$ cat src/rtl/lv_scan_reg_bist_rsp.sv
// lv_scan_reg_bist_rsp
// Responder side of the LV scan-register BIST handshake. Each level request
// from the BIST controller tests the next scan register: save the original
// value, write/read-back/compare two patterns, restore the original, then
// return a one-cycle ack with a pass/fail flag.
// Optional build macro LV_SCAN_BIST_WALK_EN adds a walking-one pass
// (one write/read/compare per data bit) between the last pattern compare
// and the restore write.
// All outputs are flops loaded from next-state values, so there is no
// combinational path from any input to any output.

module lv_scan_reg_bist_rsp #(
  parameter int                    LV_SCAN_REG_NUM = 8,
  parameter int                    SCAN_REG_W      = 8,
  parameter logic [SCAN_REG_W-1:0] SCAN_REG_MASK   = {SCAN_REG_W{1'b1}},
  parameter logic [SCAN_REG_W-1:0] PAT0            = SCAN_REG_W'(8'h55),
  parameter logic [SCAN_REG_W-1:0] PAT1            = SCAN_REG_W'(8'hAA),
  localparam int SCAN_ADDR_W = (LV_SCAN_REG_NUM > 1) ? $clog2(LV_SCAN_REG_NUM) : 1
) (
  input  logic                   i_clk,
  input  logic                   i_rst,
  input  logic                   i_bist_en,
  input  logic                   i_bist_scan_reg_req,
  output logic                   o_scan_reg_bist_ack,
  output logic                   o_scan_reg_bist_err,
  output logic                   o_scan_reg_wr_en,
  output logic                   o_scan_reg_rd_en,
  output logic [SCAN_ADDR_W-1:0] o_scan_reg_addr,
  output logic [SCAN_REG_W-1:0]  o_scan_reg_wdata,
  input  logic [SCAN_REG_W-1:0]  i_scan_reg_rdata,
  output logic                   o_bist_busy
);

  typedef enum logic [3:0] {
    S_IDLE,
    S_RD_ORG,
    S_CAP_ORG,
    S_WR_P0,
    S_RD_P0,
    S_CMP_P0,
    S_WR_P1,
    S_RD_P1,
    S_CMP_P1,
    S_RESTORE,
    S_ACK,
    S_WAIT_LOW
`ifdef LV_SCAN_BIST_WALK_EN
    , S_WR_WALK,
    S_RD_WALK,
    S_CMP_WALK
`endif
  } state_t;

`ifdef LV_SCAN_BIST_WALK_EN
  localparam int BIT_W = (SCAN_REG_W > 1) ? $clog2(SCAN_REG_W) : 1;
  localparam logic [BIT_W-1:0] BIT_LAST = BIT_W'(SCAN_REG_W - 1);
`endif
  localparam logic [SCAN_ADDR_W-1:0] IDX_LAST = SCAN_ADDR_W'(LV_SCAN_REG_NUM - 1);

  state_t                 state_q, state_d;
  logic [SCAN_ADDR_W-1:0] index_q, index_d;
  logic [SCAN_REG_W-1:0]  orig_q, orig_d;
  logic                   err_q, err_d;
  logic                   abort_q, abort_d;
`ifdef LV_SCAN_BIST_WALK_EN
  logic [BIT_W-1:0]       bit_q, bit_d;
`endif

  logic                   wr_d, rd_d;
  logic [SCAN_REG_W-1:0]  wdata_d;

  // Masked read-back compare: read-only bits (mask 0) never flag an error.
  function automatic logic mismatch(input logic [SCAN_REG_W-1:0] rd,
                                    input logic [SCAN_REG_W-1:0] pat);
    return |((rd ^ pat) & SCAN_REG_MASK);
  endfunction

  // States in which the register may hold a test pattern; leaving them
  // early must go through the restore write.
  function automatic logic pattern_live(input state_t s);
    logic live;
    case (s)
      S_WR_P0, S_RD_P0, S_CMP_P0, S_WR_P1, S_RD_P1, S_CMP_P1: live = 1'b1;
`ifdef LV_SCAN_BIST_WALK_EN
      S_WR_WALK, S_RD_WALK, S_CMP_WALK:                       live = 1'b1;
`endif
      default:                                                live = 1'b0;
    endcase
    return live;
  endfunction

  // Next-state, sequence data and output decode of the next state.
  always_comb begin
    state_d = state_q;
    index_d = index_q;
    orig_d  = orig_q;
    err_d   = err_q;
    abort_d = abort_q;
`ifdef LV_SCAN_BIST_WALK_EN
    bit_d   = bit_q;
`endif
    unique case (state_q)
      S_IDLE: begin
        if (i_bist_en && i_bist_scan_reg_req) begin
          state_d = S_RD_ORG;
          err_d   = 1'b0;
          abort_d = 1'b0;
        end
      end
      S_RD_ORG:  state_d = S_CAP_ORG;
      S_CAP_ORG: begin
        orig_d  = i_scan_reg_rdata;
        state_d = S_WR_P0;
      end
      S_WR_P0:   state_d = S_RD_P0;
      S_RD_P0:   state_d = S_CMP_P0;
      S_CMP_P0: begin
        err_d   = err_q | mismatch(i_scan_reg_rdata, PAT0);
        state_d = S_WR_P1;
      end
      S_WR_P1:   state_d = S_RD_P1;
      S_RD_P1:   state_d = S_CMP_P1;
      S_CMP_P1: begin
        err_d   = err_q | mismatch(i_scan_reg_rdata, PAT1);
`ifdef LV_SCAN_BIST_WALK_EN
        bit_d   = '0;
        state_d = S_WR_WALK;
`else
        state_d = S_RESTORE;
`endif
      end
`ifdef LV_SCAN_BIST_WALK_EN
      S_WR_WALK: state_d = S_RD_WALK;
      S_RD_WALK: state_d = S_CMP_WALK;
      S_CMP_WALK: begin
        err_d = err_q | mismatch(i_scan_reg_rdata, SCAN_REG_W'(1) << bit_q);
        if (bit_q == BIT_LAST) begin
          state_d = S_RESTORE;
        end else begin
          bit_d   = bit_q + BIT_W'(1);
          state_d = S_WR_WALK;
        end
      end
`endif
      S_RESTORE: begin
        if (abort_q) begin
          state_d = S_IDLE;
          index_d = '0;
          abort_d = 1'b0;
        end else begin
          state_d = S_ACK;
        end
      end
      S_ACK: begin
        state_d = S_WAIT_LOW;
        index_d = (index_q == IDX_LAST) ? '0 : index_q + SCAN_ADDR_W'(1);
      end
      S_WAIT_LOW: begin
        if (!i_bist_scan_reg_req) state_d = S_IDLE;
      end
      default: state_d = S_IDLE;
    endcase

    // Closing the BIST window: restore first if a pattern may be in the
    // register, otherwise drop straight back to IDLE at index 0.
    if (!i_bist_en) begin
      if (pattern_live(state_q)) begin
        state_d = S_RESTORE;
        abort_d = 1'b1;
      end else begin
        state_d = S_IDLE;
        index_d = '0;
        abort_d = 1'b0;
      end
    end

    wr_d    = 1'b0;
    rd_d    = 1'b0;
    wdata_d = '0;
    case (state_d)
      S_WR_P0:   begin wr_d = 1'b1; wdata_d = PAT0;   end
      S_WR_P1:   begin wr_d = 1'b1; wdata_d = PAT1;   end
      S_RESTORE: begin wr_d = 1'b1; wdata_d = orig_d; end
      S_RD_ORG, S_RD_P0, S_RD_P1: rd_d = 1'b1;
`ifdef LV_SCAN_BIST_WALK_EN
      S_WR_WALK: begin wr_d = 1'b1; wdata_d = SCAN_REG_W'(1) << bit_d; end
      S_RD_WALK: rd_d = 1'b1;
`endif
      default: ;
    endcase
  end

  // State, sequence registers and registered outputs.
  always_ff @(posedge i_clk) begin
    if (i_rst) begin
      state_q             <= S_IDLE;
      index_q             <= '0;
      orig_q              <= '0;
      err_q               <= 1'b0;
      abort_q             <= 1'b0;
`ifdef LV_SCAN_BIST_WALK_EN
      bit_q               <= '0;
`endif
      o_scan_reg_bist_ack <= 1'b0;
      o_scan_reg_bist_err <= 1'b0;
      o_scan_reg_wr_en    <= 1'b0;
      o_scan_reg_rd_en    <= 1'b0;
      o_scan_reg_addr     <= '0;
      o_scan_reg_wdata    <= '0;
      o_bist_busy         <= 1'b0;
    end else begin
      state_q             <= state_d;
      index_q             <= index_d;
      orig_q              <= orig_d;
      err_q               <= err_d;
      abort_q             <= abort_d;
`ifdef LV_SCAN_BIST_WALK_EN
      bit_q               <= bit_d;
`endif
      o_scan_reg_bist_ack <= (state_d == S_ACK);
      o_scan_reg_bist_err <= (state_d == S_ACK) && err_d;
      o_scan_reg_wr_en    <= wr_d;
      o_scan_reg_rd_en    <= rd_d;
      o_scan_reg_addr     <= index_d;
      o_scan_reg_wdata    <= wdata_d;
      o_bist_busy         <= (state_d != S_IDLE);
    end
  end

endmodule

$ cat config.mk
export PLATFORM = ihp-sg13g2
export DESIGN_NAME = lv_scan_reg_bist_rsp
export DESIGN_NICKNAME = d
export VERILOG_FILES = /design/src/rtl/lv_scan_reg_bist_rsp.sv
export SDC_FILE = /design/constraint.sdc
export NUM_CORES = 1
export LEC_CHECK = 0
export BUFFER_PORTS_ARGS = -buffer_cell sg13g2_buf_2
export CAP_MARGIN = 20
export CORE_MARGIN = 20
export CORE_UTILIZATION = 45
export DETAILED_ROUTE_END_ITERATION = 8
export GPL_TIMING_DRIVEN = 0
export PLACE_DENSITY = 0.63
export SLEW_MARGIN = 20
export SYNTH_ARGS = -nofsm -noshare
export SYNTH_HDL_FRONTEND = slang
export SYNTH_SLANG_ARGS = --single-unit
$ cat constraint.sdc
create_clock -name i_clk -period 3.2 [get_ports i_clk]
set_clock_uncertainty 0.1 [all_clocks]
set_input_delay 0.64 -clock i_clk [delete_from_list [all_inputs] [get_ports i_clk]]
set_output_delay 0.64 -clock i_clk [all_outputs]
set_load 0.01 [all_outputs]
==> results.yml, run 1 <==
run_status:
  status: "finished, final reports clean"
clock_network:
  post-cts-setup-buffers: 0
  cts_buffer_depth: 2
  root_buffer: "buf_4"
  h-tree-depth: 3
  clk_pin_slew_ns: 0.03
  ctsResizeCount: 0
  cts_buffers: 9
  clk_latency_ns: 0.21
  ctsHoldBuffers: 0
  clkSinkCount: 30
  cts_tree: "done"
worst_setup_path:
  cp_slowest_cell: "dfrbpq_1"
  cpPeakStageDelay_ns: 0.21
  required_ns: 3.19
  critPathCaptureType: "flip-flop"
  worstPathCellList: "buf_8 > buf_1 > nor2b_2 > buf_1 > nand2_2 > o21ai_1 > buf_2 > buf_1 > nor2b_1 > or3_1"
  critPathKind: "reg2reg"
  crit_top_cell: "buf_1"
  r2r-start: "state_q[3]"
  cp_max_fo: 8
  critical_path_arrival_ns: 1.66
  r2r_slack_ns: 1.54
  cp-start-kind: "flip-flop"
  r2r-end: "o_scan_reg_wr_en"
  reg2regPathDepth: 10
placed_design:
  dp_slack_ns: 1.413
  dpl.cell_count: 226
  finalWeightedCongestion: 0.4942
  place_hpwl_um: 3855
  numPortBuffers: 27
min_path:
  hp-class: "reg2reg"
  min-delay-start: "orig_q[5]"
  hold_path_end: "orig_q[5]"
  hold_depth: 2
synth:
  ys_top_cells_by_area: "dfrbpq_1 52%, a21oi_1 6.1%, nand2_1 5.9%"
  ys_types: 31
  ys_seq_elements: 30
  syn_inst: 163
  ys_seq_area_share_pct: 52.26
  ys.flop_type: "dfrbpq_1"
  synth_top_area_cell: "dfrbpq_1"
  synth_common_cells: "30 x dfrbpq_1, 23 x nand2_1, 19 x a21oi_1, 13 x a21o_1, 11 x nand2b_1"
  synth.avg_cell_area_um2: 17.25
  synth_top_cell_area_share_pct: 52.26
  yosysMostFrequentCell: "dfrbpq_1"
  synth_area_um2: 2812
  yosysWarningCount: 1
floorplanning:
  die_h_um: 119.1
  ios: 28
  die_x_um: 119.1
  nWellTaps: 0
  core_um2: 5951
  die-area_um2: 14170
  num_rows: 20
  start_util_pct: 47.26
detailed_routing:
  drt-initial-drc-count: 47
  vias_per_cell: 5.401
  vias: 1280
  post_drt_wl_per_cell_um: 20.13
  wl_um: 4770
  ant_nets: 0
  first_pass_iters: 4
  drc: 0
finish:
  antennaDiodeCount: 0
  area.growth.synth_to_final_pct: 23.03
  instances_no_fill: 237
  layout-drive-gt1-share_pct: 22.78
  final_nets: 249
timing:
  timing.fmax_mhz: 600.7
  rsz0062_at_grt: "false"
  tns_ns: 0
  fin_ws_ns: 1.535
  finalHoldViolations: 0
  maxSlewHeadroom_pct: 87.15
  slew_viol_final: 0
  fin_crit_sh_pct: 52.02
  fin_crit_ns: 1.665
  worst_pin_slew_ns: 0.3223
  drv_fanout: 0
  finalSetupViolCount: 0
grt:
  grt_usage_pct: 5.049
  antenna_found_initial: 0
  grt_pass1_wl_um: 7660
  grt_max_degree: 9
  overflow: 0
  first_global_vias: 1279
flow_run:
  max_cap_viol_count: 0
pwr:
  p_leak_nw: 170.6
  ir_drop_mv: 2.457
  pwr_density_cell_nw_per_um2: 225.5
==> worst max-delay path by stage <==
stage | startpoint | endpoint
3_3_place_gp | i_bist_scan_reg_req | o_scan_reg_wr_en
6_report | state_q[3] | o_scan_reg_wr_en
2_1_floorplan | i_bist_scan_reg_req | o_scan_reg_wr_en
4_1_cts | state_q[3] | o_scan_reg_wr_en
3_5_place_dp | i_bist_scan_reg_req | o_scan_reg_wr_en
5_1_grt | state_q[3] | o_scan_reg_wr_en
==> metrics by stage <==
stage | total power [W] | hold WS (ns) | util (%) | instance area (um^2)
2_1_floorplan | 0.0005744 | 0.1827 | - | 3023
3_3_place_gp | 0.0005934 | 0.1953 | 54.91 | 3268
3_5_place_dp | 0.0005964 | 0.1964 | 55.76 | 3319
4_1_cts | 0.0007874 | 0.2042 | 58.14 | 3460
5_1_grt | 0.0008108 | 0.2246 | 58.14 | 3460
6_report | 0.0007801 | 0.2034 | 58.14 | 3460
==> cells in the final DEF, fill, tap and decap left out, types with 3 or more instances in the layout <==
| cell | n |
|---|---|
| a21o_1 | 13 |
| nor4_1 | 5 |
| o21ai_1 | 6 |
| nor2b_1 | 4 |
| buf_8 | 4 |
| nand3_1 | 4 |
| inv_1 | 5 |
| dfrbpq_1 | 30 |
| nor2_1 | 9 |
| buf_4 | 11 |
| nand2_1 | 23 |
| buf_1 | 8 |
| a21oi_1 | 19 |
| buf_2 | 29 |
| a22oi_1 | 3 |
| nor2b_2 | 3 |
| or2_1 | 4 |
| tiehi | 30 |
| nand2b_1 | 11 |
==> flip-flops by register name (all words and copies together), names as in the netlist <==
signal / flops
abort_q: 1
o_scan_reg_wr_en: 1
o_bist_busy: 1
o_scan_reg_bist_ack: 1
o_scan_reg_wdata: 8
o_scan_reg_rd_en: 1
o_scan_reg_bist_err: 1
state_q: 4
orig_q: 8
err_q: 1
index_q: 3
==> layout make-up <==
class                   instances  area [um^2]
inverters                       3        16.33
multi-input cells             120         1170
flip-flops and latches         30         1470
fillers                       340         2491
clock inverters                 2        10.89
clock buffers                   9        130.6
tie cells                      30        217.7
repair buffers                 34        295.7
plain buffers                   9        148.8
==> critical path: cells and delay by family, from the launching register on <==
| family | cells | cell delay, ns |
|---|---|---|
| compound gates | 1 | 0.06 |
| flops | 1 | 0.21 |
| buf+inv | 5 | 0.70 |
| simple gates | 4 | 0.49 |
==> cell families after synthesis <==
logic type | Yosys count | share of synthesized area, %
flops | 30 | 52.26
other cells | 1 | 0.2581
simple gates | 76 | 24.65
xor+xnor | 1 | 0.5161
mux | 2 | 1.355
buf+inv | 12 | 5.871
compound gates | 41 | 15.09
==> power by group <==
| group | internal, W | total [W] | switching [W] |
|---|---|---|---|
| Sequential | 0.000521 | 0.000524 | 0.00000258 |
| Clock | 0.000104 | 0.000189 | 0.0000844 |
| Combinational | 0.0000300 | 0.0000673 | 0.0000373 |
| Total | 0.000656 | 0.000780 | 0.000124 |
==> metal layers <==
layer   share of wire [%]  global-route usage, %  vias up  wire length (um)
Metal1                  -                      -      692                 -
Metal3                 43                  7.899       33              2053
Metal4                2.7                      0        0               127
Metal2                 54                  12.96      555              2589
Metal5                  0                      0        -                 0
(Power assumes the default switching activity.)
==> inputs of run 2 (changes only) <==
ABC_AREA = 1   (was default)
clock period = 1.56 ns   (was 3.2 ns; I/O delays follow)
==> results.yml, run 2 <==
placed_design:
  dpl.cell_count: 239
  place_hpwl_um: 3877
  dp_slack_ns: 0.1456
  numPortBuffers: 27
  finalWeightedCongestion: 0.4964
grt:
  first_global_vias: 1360
  grt_max_degree: 9
  global_route.usage.metal4_pct: 0
  antenna_found_initial: 0
  grt_pass1_wl_um: 7948
  overflow: 0
  grt_use_metal2_pct: 13.48
  grt.metal3_usage_pct: 8.421
  grt.busiest_layer: "Metal2"
  grt_usage_pct: 5.317
synth:
  synth_area_um2: 2742
  yosysWarningCount: 1
  yosysMostFrequentCell: "nand2_1"
  synth_top_cell_area_share_pct: 53.61
  synth_top_area_cell: "dfrbpq_1"
  ys_seq_area_share_pct: 53.61
  ys_top_cells_by_area: "dfrbpq_1 54%, nand2_1 9.8%, nor2_1 5.0%"
  synth_common_cells: "37 x nand2_1, 30 x dfrbpq_1, 19 x nor2_1, 17 x inv_1, 13 x a21oi_1"
  ys_types: 22
  synth.avg_cell_area_um2: 15.15
  ys_seq_elements: 30
  ys.flop_type: "dfrbpq_1"
  syn_inst: 181
worst_setup_path:
  cp-startpoint: "state_q[3]"
  cpPeakStageDelay_ns: 0.22
  path_buf_inv: 1
  critPathKind: "reg2reg"
  r2r-start: "state_q[3]"
  crit_family: "simple AND/OR/NAND/NOR gates"
  required_ns: 1.56
  cp_slowest_cell: "dfrbpq_2"
  worstPathCellList: "inv_4 > nor2_2 > nand3b_1 > nand3_1 > nand2_2 > nor2_2 > nand2b_2 > nand2b_2 > nand2_2 > nor2b_2"
  critical_path_arrival_ns: 1.37
  critPathCaptureType: "flip-flop"
  cp-start-kind: "flip-flop"
  cp_max_fo: 6
finish:
  multiInputGateArea_um2: 1129
  layout-drive-gt1-share_pct: 25.49
  register_area_um2: 1471
  top_regs: "o_scan_reg_wdata x8, orig_q x8, state_q x4"
  antennaDiodeCount: 0
  final_nets: 267
  fillers: 330
  layout_commonest_cell: "nand2_1"
  layout_common_cells: "37 x nand2_1, 30 x tiehi, 29 x dfrbpq_1"
  area.growth.synth_to_final_pct: 24.09
  instances_no_fill: 255
flow_run:
  max_cap_viol_count: 0
timing:
  tns_ns: 0
  maxSlewHeadroom_pct: 90.85
  fin_crit_sh_pct: 88.24
  worst_pin_slew_ns: 0.2294
  fin_crit_ns: 1.377
  slew_viol_final: 0
  drv_fanout: 0
  finalHoldViolations: 0
  finalSetupViolCount: 0
  rsz0062_at_grt: "false"
  fin_ws_ns: 0.1835
  timing.fmax_mhz: 726.5
detailed_routing:
  wl_um: 4818
  drt-initial-drc-count: 54
  vias: 1254
  ant_nets: 0
  drc: 0
  vias_per_cell: 4.918
  post_drt_wl_per_cell_um: 18.89
  first_pass_iters: 4
clock_network:
  cts_tree: "done"
  clkSinkCount: 30
  cts_buffer_depth: 2
  h-tree-depth: 3
  cts_buffers: 9
  clk_latency_ns: 0.22
  root_buffer: "buf_4"
  clk_pin_slew_ns: 0.04
floorplanning:
  die_x_um: 118.1
  die_h_um: 118.1
  start_util_pct: 49.09
  die-area_um2: 13940
  core_um2: 5585
  num_rows: 19
  ios: 28
  nWellTaps: 0
pwr:
  pwr_density_cell_nw_per_um2: 479.7
  ir_drop_mv: 2.608
  p_leak_nw: 146.7
min_path:
  hp-class: "in2reg"
  min-delay-start: "i_bist_en"
run_status:
  status: "finished, final reports clean"
-- run 2: cell count changes after synthesis, moves of 6 or more --
cell	previous run	this run
nand2_2	1	8
inv_1	3	17
nor3_1	1	8
nand2b_1	11	4
nor2_1	9	19
a21oi_1	19	13
a21o_1	13	0
nand2_1	23	37
-- run 2: through the flow --
stage          area [um^2]  utilization [%]  total power [W]  hold WS [ns]
2_1_floorplan         2952                -         0.001196        0.1705
3_3_place_gp          3197            57.25         0.001240        0.1767
3_5_place_dp          3211            57.50         0.001243        0.1902
4_1_cts               3353            60.04         0.001639        0.1804
5_1_grt               3402            60.92         0.001703        0.1738
6_report              3402            60.92         0.001632        0.1872
-- run 2: cells by family after synthesis --
kind of cell    Yosys count  share of synthesized area, %
compound gates           24                         7.942
buf+inv                  23                         5.096
flops                    30                         53.61
other cells               1                        0.2647
simple gates            103                         33.09
-- run 2: layout make-up --
class,instances,area share [%]
Tie cell,30,6.400
Timing Repair Buffer,34,8.907
Buffer,2,0.4267
Clock inverter,2,0.3200
Clock buffer,9,3.840
Multi-Input combinational cell,127,33.17
Sequential cell,30,43.25
Inverter,21,3.680
-- run 2: metal layers --
layer,vias up,wire length [um]
Metal1,712,-
Metal3,11,2158
Metal5,-,0
Metal4,0,54
Metal2,531,2604
-- run 2: timing repair --
item / CTS / global route
setup buffers: 0 / 5
endpoints found under the setup margin: 0 / 5
hold buffers: 0 / 0
resized for setup: 0 / 2
hold endpoints to repair: 0 / 0
-- run 2: report_power, final --
part	switching, W	internal, W	total, W
registers	0.00000923	0.00108	0.00109
clock network	0.000180	0.000214	0.000394
logic	0.0000915	0.0000575	0.000149
-- run 2: worst paths after layout --
kind / endpoint / cells after the start / slack [ns]
setup / recovery: o_scan_reg_wdata[7] / 10 / 0.18
hold / removal: abort_q / 2 / 0.19
setup reg to reg: o_scan_reg_wdata[7] / 10 / 0.18
hold reg to reg: orig_q[2] / 2 / 0.20
